`config.mk`:
```
export PLATFORM = asap7
export DESIGN_NAME = raw_issue_queue_flat
export DESIGN_NICKNAME = d
export VERILOG_FILES = /design/src/rtl/raw_issue_queue_if.sv /design/src/rtl/raw_issue_queue.sv /design/src/flat_wrapper.sv
export SDC_FILE = /design/constraint.sdc
export NUM_CORES = 1
export LEC_CHECK = 0
export BUFFER_PORTS_ARGS = -buffer_cell BUFx2_ASAP7_75t_R
export CAP_MARGIN = 15
export CELL_PAD_IN_SITES_DETAIL_PLACEMENT = 0
export CELL_PAD_IN_SITES_GLOBAL_PLACEMENT = 1
export CORE_MARGIN = 1
export CORE_UTILIZATION = 40
export CORNER = WC
export DETAILED_ROUTE_END_ITERATION = 8
export PLACE_DENSITY = 0.82
export SYNTH_ARGS = -nofsm -noshare
export SYNTH_HDL_FRONTEND = slang
export SYNTH_SLANG_ARGS = --single-unit
```
`constraint.sdc`:
```
# times in ps, capacitances in fF
create_clock -name clk -period 2790 [get_ports clk]
set_clock_uncertainty 5 [all_clocks]
set_input_delay 697.5 -clock clk [delete_from_list [all_inputs] [get_ports clk]]
set_output_delay 697.5 -clock clk [all_outputs]
set_load 5 [all_outputs]
```
`src/rtl/raw_issue_queue_if.sv`:
```
// Bundle of the decode-side, checker-side and issue-side signals of raw_issue_queue.
// Lanes are packed with lane k at [k*W +: W], and lane 0 is the oldest lane.
// The master modport drives decode, hazard, stall and flush. The slave modport (the queue) drives everything else.
interface raw_issue_queue_if #(
    parameter int DES_W = 4,
    parameter int SRC_W = 4,
    parameter int OP_W  = 8,
    parameter int DEPTH = 8
);
    localparam int CW = $clog2(DEPTH) + 1;

    // control from the pipeline
    logic                 flush;
    logic                 iss_stall;
    // decode -> queue
    logic [3:0]           dec_vld;
    logic [4*DES_W-1:0]   dec_des;
    logic [4*SRC_W-1:0]   dec_src1;
    logic [4*SRC_W-1:0]   dec_src2;
    logic [4*OP_W-1:0]    dec_op;
    logic                 dec_rdy;
    // queue <-> RAW checker
    logic [3:0]           chk_vld;
    logic [4*DES_W-1:0]   chk_des;
    logic [4*SRC_W-1:0]   chk_src1;
    logic [4*SRC_W-1:0]   chk_src2;
    logic [3:0]           chk_hz;
    logic [3:0]           fin_vld;
    // queue -> functional units
    logic [3:0]           iss_vld;
    logic [4*DES_W-1:0]   iss_des;
    logic [4*SRC_W-1:0]   iss_src1;
    logic [4*SRC_W-1:0]   iss_src2;
    logic [4*OP_W-1:0]    iss_op;
    // status
    logic [CW-1:0]        count;
    logic [15:0]          stall_cnt;

    modport master (
        output flush, iss_stall, dec_vld, dec_des, dec_src1, dec_src2, dec_op, chk_hz,
        input  dec_rdy, chk_vld, chk_des, chk_src1, chk_src2, fin_vld,
               iss_vld, iss_des, iss_src1, iss_src2, iss_op, count, stall_cnt
    );

    modport slave (
        input  flush, iss_stall, dec_vld, dec_des, dec_src1, dec_src2, dec_op, chk_hz,
        output dec_rdy, chk_vld, chk_des, chk_src1, chk_src2, fin_vld,
               iss_vld, iss_des, iss_src1, iss_src2, iss_op, count, stall_cnt
    );
endinterface

```
`src/rtl/raw_issue_queue.sv`:
```
// In-order 4-wide issue queue. It issues the longest prefix of the oldest four entries that is free of RAW hazards.
// Latency: an entry enqueued in cycle t is checkable in t+1. If it issues in t+1, iss_vld shows it in t+2.
// Backpressure: dec_rdy needs 4 free slots, and no credit is given for a same-cycle dequeue. iss_stall forces zero issue.
// Ports: clk, rst (synchronous, active-low). All other signals are in the bus interface (slave modport):
//   dec_* enqueue, chk_* head window to the checker, chk_hz hazard flags, fin_vld per-lane issue strobe,
//   iss_* registered issued entries, count occupancy, stall_cnt saturating hazard-stall cycle count.
module raw_issue_queue #(
    parameter int DES_W = 4,
    parameter int SRC_W = 4,
    parameter int OP_W  = 8,
    parameter int DEPTH = 8
) (
    input  logic             clk,
    input  logic             rst,
    raw_issue_queue_if.slave bus
);
    localparam int PW = $clog2(DEPTH);
    localparam int CW = PW + 1;
    localparam int TW = (DES_W > SRC_W) ? DES_W : SRC_W;

    logic [DES_W-1:0]   mem_des  [DEPTH];
    logic [SRC_W-1:0]   mem_src1 [DEPTH];
    logic [SRC_W-1:0]   mem_src2 [DEPTH];
    logic [OP_W-1:0]    mem_op   [DEPTH];

    logic [PW-1:0]      head;
    logic [PW-1:0]      tail;
    logic [CW-1:0]      count;
    logic [15:0]        stall_cnt;
    logic [3:0]         iss_vld;
    logic [4*DES_W-1:0] iss_des;
    logic [4*SRC_W-1:0] iss_src1;
    logic [4*SRC_W-1:0] iss_src2;
    logic [4*OP_W-1:0]  iss_op;

    logic               dec_rdy;
    logic               enq;
    logic [2:0]         enq_cnt;
    logic [1:0]         enq_off [4];
    logic [DES_W-1:0]   win_des  [4];
    logic [SRC_W-1:0]   win_src1 [4];
    logic [SRC_W-1:0]   win_src2 [4];
    logic [OP_W-1:0]    win_op   [4];
    logic [3:0]         win_vld;
    logic [3:0]         raw_hit;
    logic [3:0]         fin_vld;
    logic [2:0]         n;
    logic               blocked;

    assign dec_rdy = rst && ((CW'(DEPTH) - count) >= CW'(4));
    assign enq     = dec_rdy && !bus.flush;

    // The slot offset of each valid lane is the number of valid lanes below it.
    // This compacts the holes so the entries land at tail, tail+1, ...
    always_comb begin
        enq_cnt = 3'd0;
        for (int k = 0; k < 4; k++) begin
            enq_off[k] = enq_cnt[1:0];
            enq_cnt    = enq_cnt + {2'b00, bus.dec_vld[k]};
        end
    end

    // Head window. The pointer arithmetic wraps at DEPTH, so a window that crosses DEPTH-1 -> 0 has no gap.
    always_comb begin
        for (int k = 0; k < 4; k++) begin
            win_des[k]  = mem_des[head + PW'(k)];
            win_src1[k] = mem_src1[head + PW'(k)];
            win_src2[k] = mem_src2[head + PW'(k)];
            win_op[k]   = mem_op[head + PW'(k)];
            win_vld[k]  = (CW'(k) < count);
        end
    end

    // Intra-group RAW: a younger lane reads a tag that an older lane in the same window writes.
    // The checker cannot see this, because the older lane is not yet in flight.
    always_comb begin
        raw_hit = 4'b0000;
        for (int k = 1; k < 4; k++) begin
            for (int j = 0; j < k; j++) begin
                if (TW'(win_src1[k]) == TW'(win_des[j]) || TW'(win_src2[k]) == TW'(win_des[j]))
                    raw_hit[k] = 1'b1;
            end
        end
    end

    // Issue count n. Once one lane is blocked, every younger lane stays blocked, so issue is strictly in order.
    always_comb begin
        n       = 3'd0;
        blocked = 1'b0;
        for (int k = 0; k < 4; k++) begin
            if (!win_vld[k] || bus.chk_hz[k] || raw_hit[k])
                blocked = 1'b1;
            if (!blocked)
                n = 3'(k + 1);
        end
        if (bus.iss_stall || bus.flush || !rst)
            n = 3'd0;
        for (int k = 0; k < 4; k++)
            fin_vld[k] = (3'(k) < n);
    end

    // Storage needs no reset. Only the entries between head and tail are ever treated as valid.
    always_ff @(posedge clk) begin
        if (enq) begin
            for (int k = 0; k < 4; k++) begin
                if (bus.dec_vld[k]) begin
                    mem_des[tail + PW'(enq_off[k])]  <= bus.dec_des[k*DES_W +: DES_W];
                    mem_src1[tail + PW'(enq_off[k])] <= bus.dec_src1[k*SRC_W +: SRC_W];
                    mem_src2[tail + PW'(enq_off[k])] <= bus.dec_src2[k*SRC_W +: SRC_W];
                    mem_op[tail + PW'(enq_off[k])]   <= bus.dec_op[k*OP_W +: OP_W];
                end
            end
        end
    end

    always_ff @(posedge clk) begin
        if (!rst) begin
            head      <= '0;
            tail      <= '0;
            count     <= '0;
            stall_cnt <= '0;
            iss_vld   <= '0;
            iss_des   <= '0;
            iss_src1  <= '0;
            iss_src2  <= '0;
            iss_op    <= '0;
        end else begin
            if (bus.flush) begin
                head  <= '0;
                tail  <= '0;
                count <= '0;
            end else begin
                if (enq)
                    tail <= tail + PW'(enq_cnt);
                head  <= head + PW'(n);
                count <= count + (enq ? CW'(enq_cnt) : CW'(0)) - CW'(n);
            end
            // Issued lanes are already compacted, because the issued set is a prefix of the window.
            iss_vld <= fin_vld;
            for (int k = 0; k < 4; k++) begin
                iss_des[k*DES_W +: DES_W] <= fin_vld[k] ? win_des[k]  : '0;
                iss_src1[k*SRC_W +: SRC_W] <= fin_vld[k] ? win_src1[k] : '0;
                iss_src2[k*SRC_W +: SRC_W] <= fin_vld[k] ? win_src2[k] : '0;
                iss_op[k*OP_W +: OP_W]     <= fin_vld[k] ? win_op[k]   : '0;
            end
            // This counts only real hazard stalls. Empty, stalled or flushed cycles are not counted.
            if (count != '0 && n == 3'd0 && !bus.iss_stall && !bus.flush && stall_cnt != 16'hFFFF)
                stall_cnt <= stall_cnt + 16'd1;
        end
    end

    assign bus.dec_rdy   = dec_rdy;
    assign bus.chk_vld   = win_vld;
    assign bus.fin_vld   = fin_vld;
    assign bus.iss_vld   = iss_vld;
    assign bus.iss_des   = iss_des;
    assign bus.iss_src1  = iss_src1;
    assign bus.iss_src2  = iss_src2;
    assign bus.iss_op    = iss_op;
    assign bus.count     = count;
    assign bus.stall_cnt = stall_cnt;

    for (genvar k = 0; k < 4; k++) begin : g_chk
        assign bus.chk_des[k*DES_W +: DES_W]  = win_des[k];
        assign bus.chk_src1[k*SRC_W +: SRC_W] = win_src1[k];
        assign bus.chk_src2[k*SRC_W +: SRC_W] = win_src2[k];
    end
endmodule

```
`src/flat_wrapper.sv`:
```
// flat-port wrapper written by rule: the top's interface ports become plain ports
module raw_issue_queue_flat 
#(
    parameter int DES_W = 4,
    parameter int SRC_W = 4,
    parameter int OP_W  = 8,
    parameter int DEPTH = 8
)
  (clk, rst, bus_flush, bus_iss_stall, bus_dec_vld, bus_dec_des, bus_dec_src1, bus_dec_src2, bus_dec_op, bus_chk_hz, bus_dec_rdy, bus_chk_vld, bus_chk_des, bus_chk_src1, bus_chk_src2, bus_fin_vld, bus_iss_vld, bus_iss_des, bus_iss_src1, bus_iss_src2, bus_iss_op, bus_count, bus_stall_cnt);
  raw_issue_queue_if #(.DES_W(DES_W), .SRC_W(SRC_W), .OP_W(OP_W), .DEPTH(DEPTH)) bus_i ();
  input  logic clk;
  input  logic rst;
  input wire logic [$bits(bus_i.flush)-1:0] bus_flush;
  input wire logic [$bits(bus_i.iss_stall)-1:0] bus_iss_stall;
  input wire logic [$bits(bus_i.dec_vld)-1:0] bus_dec_vld;
  input wire logic [$bits(bus_i.dec_des)-1:0] bus_dec_des;
  input wire logic [$bits(bus_i.dec_src1)-1:0] bus_dec_src1;
  input wire logic [$bits(bus_i.dec_src2)-1:0] bus_dec_src2;
  input wire logic [$bits(bus_i.dec_op)-1:0] bus_dec_op;
  input wire logic [$bits(bus_i.chk_hz)-1:0] bus_chk_hz;
  output wire logic [$bits(bus_i.dec_rdy)-1:0] bus_dec_rdy;
  output wire logic [$bits(bus_i.chk_vld)-1:0] bus_chk_vld;
  output wire logic [$bits(bus_i.chk_des)-1:0] bus_chk_des;
  output wire logic [$bits(bus_i.chk_src1)-1:0] bus_chk_src1;
  output wire logic [$bits(bus_i.chk_src2)-1:0] bus_chk_src2;
  output wire logic [$bits(bus_i.fin_vld)-1:0] bus_fin_vld;
  output wire logic [$bits(bus_i.iss_vld)-1:0] bus_iss_vld;
  output wire logic [$bits(bus_i.iss_des)-1:0] bus_iss_des;
  output wire logic [$bits(bus_i.iss_src1)-1:0] bus_iss_src1;
  output wire logic [$bits(bus_i.iss_src2)-1:0] bus_iss_src2;
  output wire logic [$bits(bus_i.iss_op)-1:0] bus_iss_op;
  output wire logic [$bits(bus_i.count)-1:0] bus_count;
  output wire logic [$bits(bus_i.stall_cnt)-1:0] bus_stall_cnt;
  assign bus_i.flush = bus_flush;
  assign bus_i.iss_stall = bus_iss_stall;
  assign bus_i.dec_vld = bus_dec_vld;
  assign bus_i.dec_des = bus_dec_des;
  assign bus_i.dec_src1 = bus_dec_src1;
  assign bus_i.dec_src2 = bus_dec_src2;
  assign bus_i.dec_op = bus_dec_op;
  assign bus_i.chk_hz = bus_chk_hz;
  assign bus_dec_rdy = bus_i.dec_rdy;
  assign bus_chk_vld = bus_i.chk_vld;
  assign bus_chk_des = bus_i.chk_des;
  assign bus_chk_src1 = bus_i.chk_src1;
  assign bus_chk_src2 = bus_i.chk_src2;
  assign bus_fin_vld = bus_i.fin_vld;
  assign bus_iss_vld = bus_i.iss_vld;
  assign bus_iss_des = bus_i.iss_des;
  assign bus_iss_src1 = bus_i.iss_src1;
  assign bus_iss_src2 = bus_i.iss_src2;
  assign bus_iss_op = bus_i.iss_op;
  assign bus_count = bus_i.count;
  assign bus_stall_cnt = bus_i.stall_cnt;
  raw_issue_queue #(.DES_W(DES_W), .SRC_W(SRC_W), .OP_W(OP_W), .DEPTH(DEPTH)) u_core (.clk(clk), .rst(rst), .bus(bus_i));
endmodule
```
==> results of run 1 <==
==> per-layer routing <==
metal | up-vias | wire, um
M7 | - | 0
M5 | 2 | 289
M3 | 2566 | 4430
M6 | 0 | 0
M4 | 199 | 1580
M2 | 15200 | 4290
M1 | 10500 | -
==> final cells by class <==
type	count	share of cell area, %
clock buffer	21	1.85
clock inverter	8	0.558
inverter	265	3.38
multi-input combinational	2193	63.2
sequential	270	22.7
tap	266	2.23
timing repair buffer	289	6.13
==> flip-flops by register name, summed over array words and instances (netlist names) <==
| name | flops |
|---|---|
| u_core.bus.iss_des | 16 |
| u_core.mem_src2 | 32 |
| u_core.bus.iss_src1 | 16 |
| u_core.bus.count | 4 |
| u_core.mem_op | 64 |
| u_core.head | 3 |
| u_core.mem_src1 | 32 |
| u_core.tail | 3 |
| u_core.bus.iss_vld | 4 |
| u_core.mem_des | 32 |
| u_core.bus.stall_cnt | 16 |
| u_core.bus.iss_op | 32 |
| u_core.bus.iss_src2 | 16 |
==> worst max-delay path, delay by kind of cell <==
kind                   cells  cell delay [ps]
buffers and inverters      3              223
AND/OR/NAND/NOR            4              319
==> worst min path at each step <==
| stage | to | slack [ps] | start | depth (start not counted) |
|---|---|---|---|---|
| finish | u_core.mem_des[1][3] | 78 | u_core.mem_des[1][3] | 1 |
| global route | u_core.mem_op[5][6] | 85 | u_core.mem_op[5][6] | 1 |
| CTS | u_core.mem_des[1][3] | 79 | u_core.mem_des[1][3] | 1 |
| detailed placement | u_core.mem_des[1][3] | 79 | u_core.mem_des[1][3] | 1 |
| global placement | u_core.mem_des[1][3] | 78 | u_core.mem_des[1][3] | 1 |
| floorplan | u_core.mem_des[1][3] | 73 | u_core.mem_des[1][3] | 1 |
==> kinds of logic after synthesis <==
kind of cell               Yosys count
adders and majority gates            9
xor gates and xnor gates            53
buffers and inverters              536
DFF                                270
AOI/OAI and AO/OA                 1053
and+or+nand+nor                   1078
==> Yosys cell counts, types with 32 or more instances <==
cell	count
NOR2x1	119
INVx1	261
OR2x2	126
XNOR2x2	32
DFFHQNx1	270
AO21x1	494
AND2x2	283
AND4x1	40
BUFx2	228
NAND2x1	233
AND3x1	172
OA21x2	84
AO221x1	42
OA211x2	299
OR3x1	66
==> through the flow <==
stage	power [W]	instances	utilization, %	hold slack, ps
4_1_cts	0.000492	3312	42.3	79.0
3_5_place_dp	0.000418	3283	41.3	79.1
5_1_grt	0.000508	3312	42.3	85.1
2_1_floorplan	0.000377	2999	-	72.6
3_3_place_gp	0.000417	3283	41.3	77.7
6_report	0.000495	3312	42.3	78.1
==> report_power, final <==
group	leakage, nW	total (W)	switching (W)	internal (W)
combinational	3520	0.000245	0.000112	0.000130
clock	158	0.0000758	0.0000351	0.0000405
sequential	760	0.000174	0.0000348	0.000138
total	4440	0.000495	0.000182	0.000308
==> flow_metrics.py, run 1 <==
metrics = {
    "run_status": {
        "status": "finished, final reports clean",
    },
    "logic_synthesis": {
        "synth.yosys.seq_area_share_pct": 23.7,
        "synthesis.area_sq_um": 332,
        "synth.top_cell.area_share_pct": 23.7,
        "synth_seq_cells": 270,
        "ys.flop_type": "DFFHQNx1",
        "synth_fa_ha_area_share_pct": 0.532,
        "synth_cells": 2999,
        "yosys.area_share.simple_pct": 29.2,
        "yosys-top-cells-area": "DFFHQNx1, AO21x1, OA211x2, AND2x2, NAND2x1",
        "synth-xor-area-share_pct": 2.57,
        "yosys_warnings": 1,
        "synth_fp_nets": 3099,
        "synth_comb_area_leader": "compound AO/OA/AOI/OAI gates",
        "synthArstFlopShare_pct": 0,
        "synth_top_area_cell": "DFFHQNx1",
        "synth_area_per_cell_sq_um": 0.111,
        "synth_cell_types": 47,
        "synth_compound_area_share_pct": 33.9,
    },
    "layout": {
        "multi_input_area_sq_um": 220,
        "syn_to_final_growth_pct": 4.81,
        "antenna_cells": 0,
        "fin_area_sq_um": 348,
        "drive_gt1_share_pct": 39.5,
        "area.sequential_sq_um": 78.8,
        "layout.nets": 3136,
        "nFillCells": 4310,
        "layout_commonest_cell": "AO21x1",
        "final_cell_mix": "AO21x1, OA211x2, AND2x2, BUFx2, DFFHQNx1",
    },
    "clock_network": {
        "cts_tree": "built",
        "htree_levels": 1,
        "cts-root-buf": "BUFx8",
        "cts_resized": 0,
        "cts-buffers-inserted": 17,
        "ctsHoldBuffers": 0,
        "clock_latency_ps": 124,
        "cts_setup_buffers": 0,
        "cts.clk_slew.worst_paths_ps": 23,
        "cts_sinks": 270,
        "clockBufferDepth": 3,
    },
    "placement": {
        "place_congestion": 0.607,
        "hpwl_um": 8030,
        "dpl_worst_slack_ps": 832,
        "portBuffers": 252,
        "placed_cell_area_sq_um": 339,
    },
    "global_route": {
        "busiest_layer": "M2",
        "grtUsagem2_pct": 33.5,
        "grt_util_m4_pct": 4.38,
        "grt_overflow": 0,
        "grt_usage_pct": 12.7,
        "grt_max_degree": 97,
        "grt_pass1_vias": 22900,
        "grt_use_m3_pct": 22.2,
        "grt_pass1_wl_um": 15000,
    },
    "setup_path": {
        "crit-reg2reg-launch": "u_core.head[2]",
        "r2r_setup_slack_ps": 1343,
        "required_ps": 2088,
        "start_kind": "input port",
        "arrival_ps": 1249,
        "r2r_cells": 16,
        "crit_start": "rst",
        "crit_type": "input port to output pin",
        "cp-endpoint": "bus_fin_vld[3]",
        "crit_path_max_fanout": 24,
        "cp_slowest_stage_delay_ps": 164,
        "worstReg2RegEnd": "u_core.bus.count[3]",
        "cp-end-kind": "output pin",
        "cp_common_cell": "BUFx2",
        "slowest_stage": "AND4x2",
        "path_cells": "BUFx2, NAND2x1, NOR2x1, NAND3x1, INVx2, AND4x2, BUFx2",
    },
    "routing": {
        "drtPass1Iterations": 5,
        "vias": 28400,
        "ant_nets": 0,
        "drc": 0,
        "wl_um": 10600,
        "wire_per_inst_um": 3.20,
        "first_iter_violations": 1096,
        "viasPerCell": 8.58,
    },
    "sta": {
        "max_freq_mhz": 512,
        "post-route-period-util_pct": 70.0,
        "hold_viol_final": 0,
        "rsz0062_at_grt": "no",
        "slew_viol_final": 0,
        "setup_viol": 0,
        "final.setup.tns_ps": 0,
        "worstMarginPinSlew_ps": 292,
        "max-slew-margin-rel_pct": 8.88,
        "fin_crit_ps": 1952,
        "setup_ws_ps": 838,
    },
    "job": {
        "cap_violations": 0,
    },
    "power_and_ir_drop": {
        "powerDensity_nw_per_um2": 1420,
        "leakage_nw": 4440,
        "ir_drop_uv": 580,
    },
    "floorplan": {
        "die_h_um": 30.8,
        "num_io_pins": 253,
        "dieWidth_um": 30.8,
        "rows": 106,
        "die_area_sq_um": 948,
        "start_util_pct": 40.3,
        "coreArea_sq_um": 822,
    },
    "worst_hold_path": {
        "hold_class": "register to register",
    },
}
(Power assumes the default switching activity.)
==> run 2, diff against run 1 <==
- clock period: 2790 -> 2010 ps (I/O delays scaled with it)
==> flow_metrics.py, run 2 (synthesis gave the netlist of run 1 again) <==
metrics = {
    "run_status": {
        "status": "finished, final reports clean",
    },
    "power_and_ir_drop": {
        "p_clk_share_pct": 14.6,
        "power.combinational.fraction_pct": 50.0,
        "p_total_w": 0.000681,
        "p_switching_w": 0.000252,
        "p_int_w": 0.000425,
        "leakage_nw": 4440,
        "seqPwrFrac_pct": 35.4,
        "powerDensity_nw_per_um2": 1960,
        "swShare_pct": 37.0,
        "ir_drop_uv": 697,
    },
    "sta": {
        "post-route-period-util_pct": 85.8,
        "fin_crit_ps": 1725,
        "final.setup.tns_ps": 0,
        "slew_viol_final": 0,
        "setup_ws_ps": 285,
        "fin_hold_ws_ps": 81.4,
        "worstMarginPinSlew_ps": 292,
        "max-slew-margin-rel_pct": 8.85,
        "hold_viol_final": 0,
        "rsz0062_at_grt": "no",
        "setup_viol": 0,
        "max_freq_mhz": 580,
    },
    "floorplan": {
        "rows": 106,
        "die_area_sq_um": 948,
        "num_io_pins": 253,
        "dieWidth_um": 30.8,
        "coreArea_sq_um": 822,
        "die_h_um": 30.8,
        "start_util_pct": 40.3,
    },
    "clock_network": {
        "cts.clk_slew.worst_paths_ps": 24,
        "ctsHoldBuffers": 0,
        "cts_setup_buffers": 0,
        "htree_levels": 1,
        "clock_latency_ps": 128,
        "cts-buffers-inserted": 17,
        "cts_tree": "built",
        "clockBufferDepth": 3,
        "cts-root-buf": "BUFx8",
        "cts_sinks": 270,
        "cts_resized": 0,
    },
    "layout": {
        "stdcell_count": 3317,
        "layout_commonest_cell": "AO21x1",
        "antenna_cells": 0,
        "syn_to_final_growth_pct": 4.61,
        "drive_gt1_share_pct": 39.6,
        "layout.nets": 3140,
        "nFillCells": 4407,
        "final_cell_mix": "AO21x1, OA211x2, BUFx2, AND2x2, DFFHQNx1",
        "largest_reg_flops": 64,
    },
    "routing": {
        "wl_um": 10700,
        "drtPass1Iterations": 4,
        "ant_nets": 0,
        "viasPerCell": 8.67,
        "wire_per_inst_um": 3.24,
        "vias": 28800,
        "drc": 0,
        "first_iter_violations": 984,
    },
    "setup_path": {
        "cp_common_cell": "BUFx5",
        "path_cells": "BUFx5, BUFx5, AND2x2, AO21x1, AOI211x1, OA21x2, XOR2x2, OA31x2, AND4x1, AND4x2, BUFx2",
        "start_kind": "register",
        "cp-end-kind": "output pin",
        "slowest_stage": "BUFx5",
        "arrival_ps": 1218,
        "crit_type": "register to output pin",
        "cp_slowest_stage_delay_ps": 165,
        "crit_path_max_fanout": 89,
        "required_ps": 1503,
    },
    "placement": {
        "place_congestion": 0.630,
        "hpwl_um": 8090,
        "dpl_worst_slack_ps": 452,
        "portBuffers": 252,
        "dpl.cell_count": 3287,
    },
    "global_route": {
        "grt_pass1_vias": 22900,
        "grt_pass1_wl_um": 15100,
        "grt_overflow": 0,
        "grt_usage_pct": 12.8,
        "grt_max_degree": 99,
    },
    "job": {
        "cap_violations": 0,
    },
    "worst_hold_path": {
        "hold_class": "register to register",
    },
}
-- run 2: area by class of cell --
type / count / area (sq um) / area share (%)
Clock buffer: 24 / 6.28 / 1.81
Multi-Input combinational cell: 2193 / 220 / 63.3
Sequential cell: 270 / 78.8 / 22.7
Timing Repair Buffer: 293 / 21.7 / 6.24
Tap cell: 266 / 7.76 / 2.24
Clock inverter: 6 / 1.11 / 0.319
Inverter: 265 / 11.8 / 3.39
-- run 2: critical path, delay by kind of cell, from the launching register on --
| family | cells | cell delay, ps |
|---|---|---|
| compound gates | 4 | 144 |
| xor+xnor | 1 | 58 |
| buf+inv | 3 | 376 |
| flops | 1 | 162 |
| simple gates | 3 | 271 |
-- run 2: worst paths after layout --
path                                      startpoint              endpoint  slack, ps  depth (start not counted)
worst max-delay path                  u_core.head[1]        bus_fin_vld[3]        285                         11
worst min-delay path            u_core.mem_des[1][3]  u_core.mem_des[1][3]         81                          1
worst max register to register        u_core.head[1]   u_core.bus.count[3]        594                         16
worst min register to register  u_core.mem_des[1][3]  u_core.mem_des[1][3]         81                          1
-- run 2: power groups by stage --
stage                      clock, W  sequential [W]  combinational, W
after CTS                  0.000101        0.000239          0.000338
after floorplan                   0        0.000231          0.000291
after global routing       0.000104        0.000243          0.000353
final                     0.0000994        0.000241          0.000340
after detailed placement          0        0.000244          0.000337
after global placement            0        0.000244          0.000335
-- run 2: metrics by stage --
step / util [%] / area [sq um]
2_1_floorplan: - / 332
6_report: 42.2 / 347
5_1_grt: 42.2 / 347
3_5_place_dp: 41.3 / 340
4_1_cts: 42.2 / 347
3_3_place_gp: 41.3 / 340
-- run 2: metal layers --
layer | track usage (%) | routed length [um] | up-vias
M6 | 0 | 0 | 2
M1 | - | - | 10500
M2 | 33.8 | 4340 | 15500
M4 | 4.73 | 1640 | 231
M7 | 0 | 6 | -
M5 | 2.66 | 334 | 2
M3 | 21.9 | 4430 | 2574
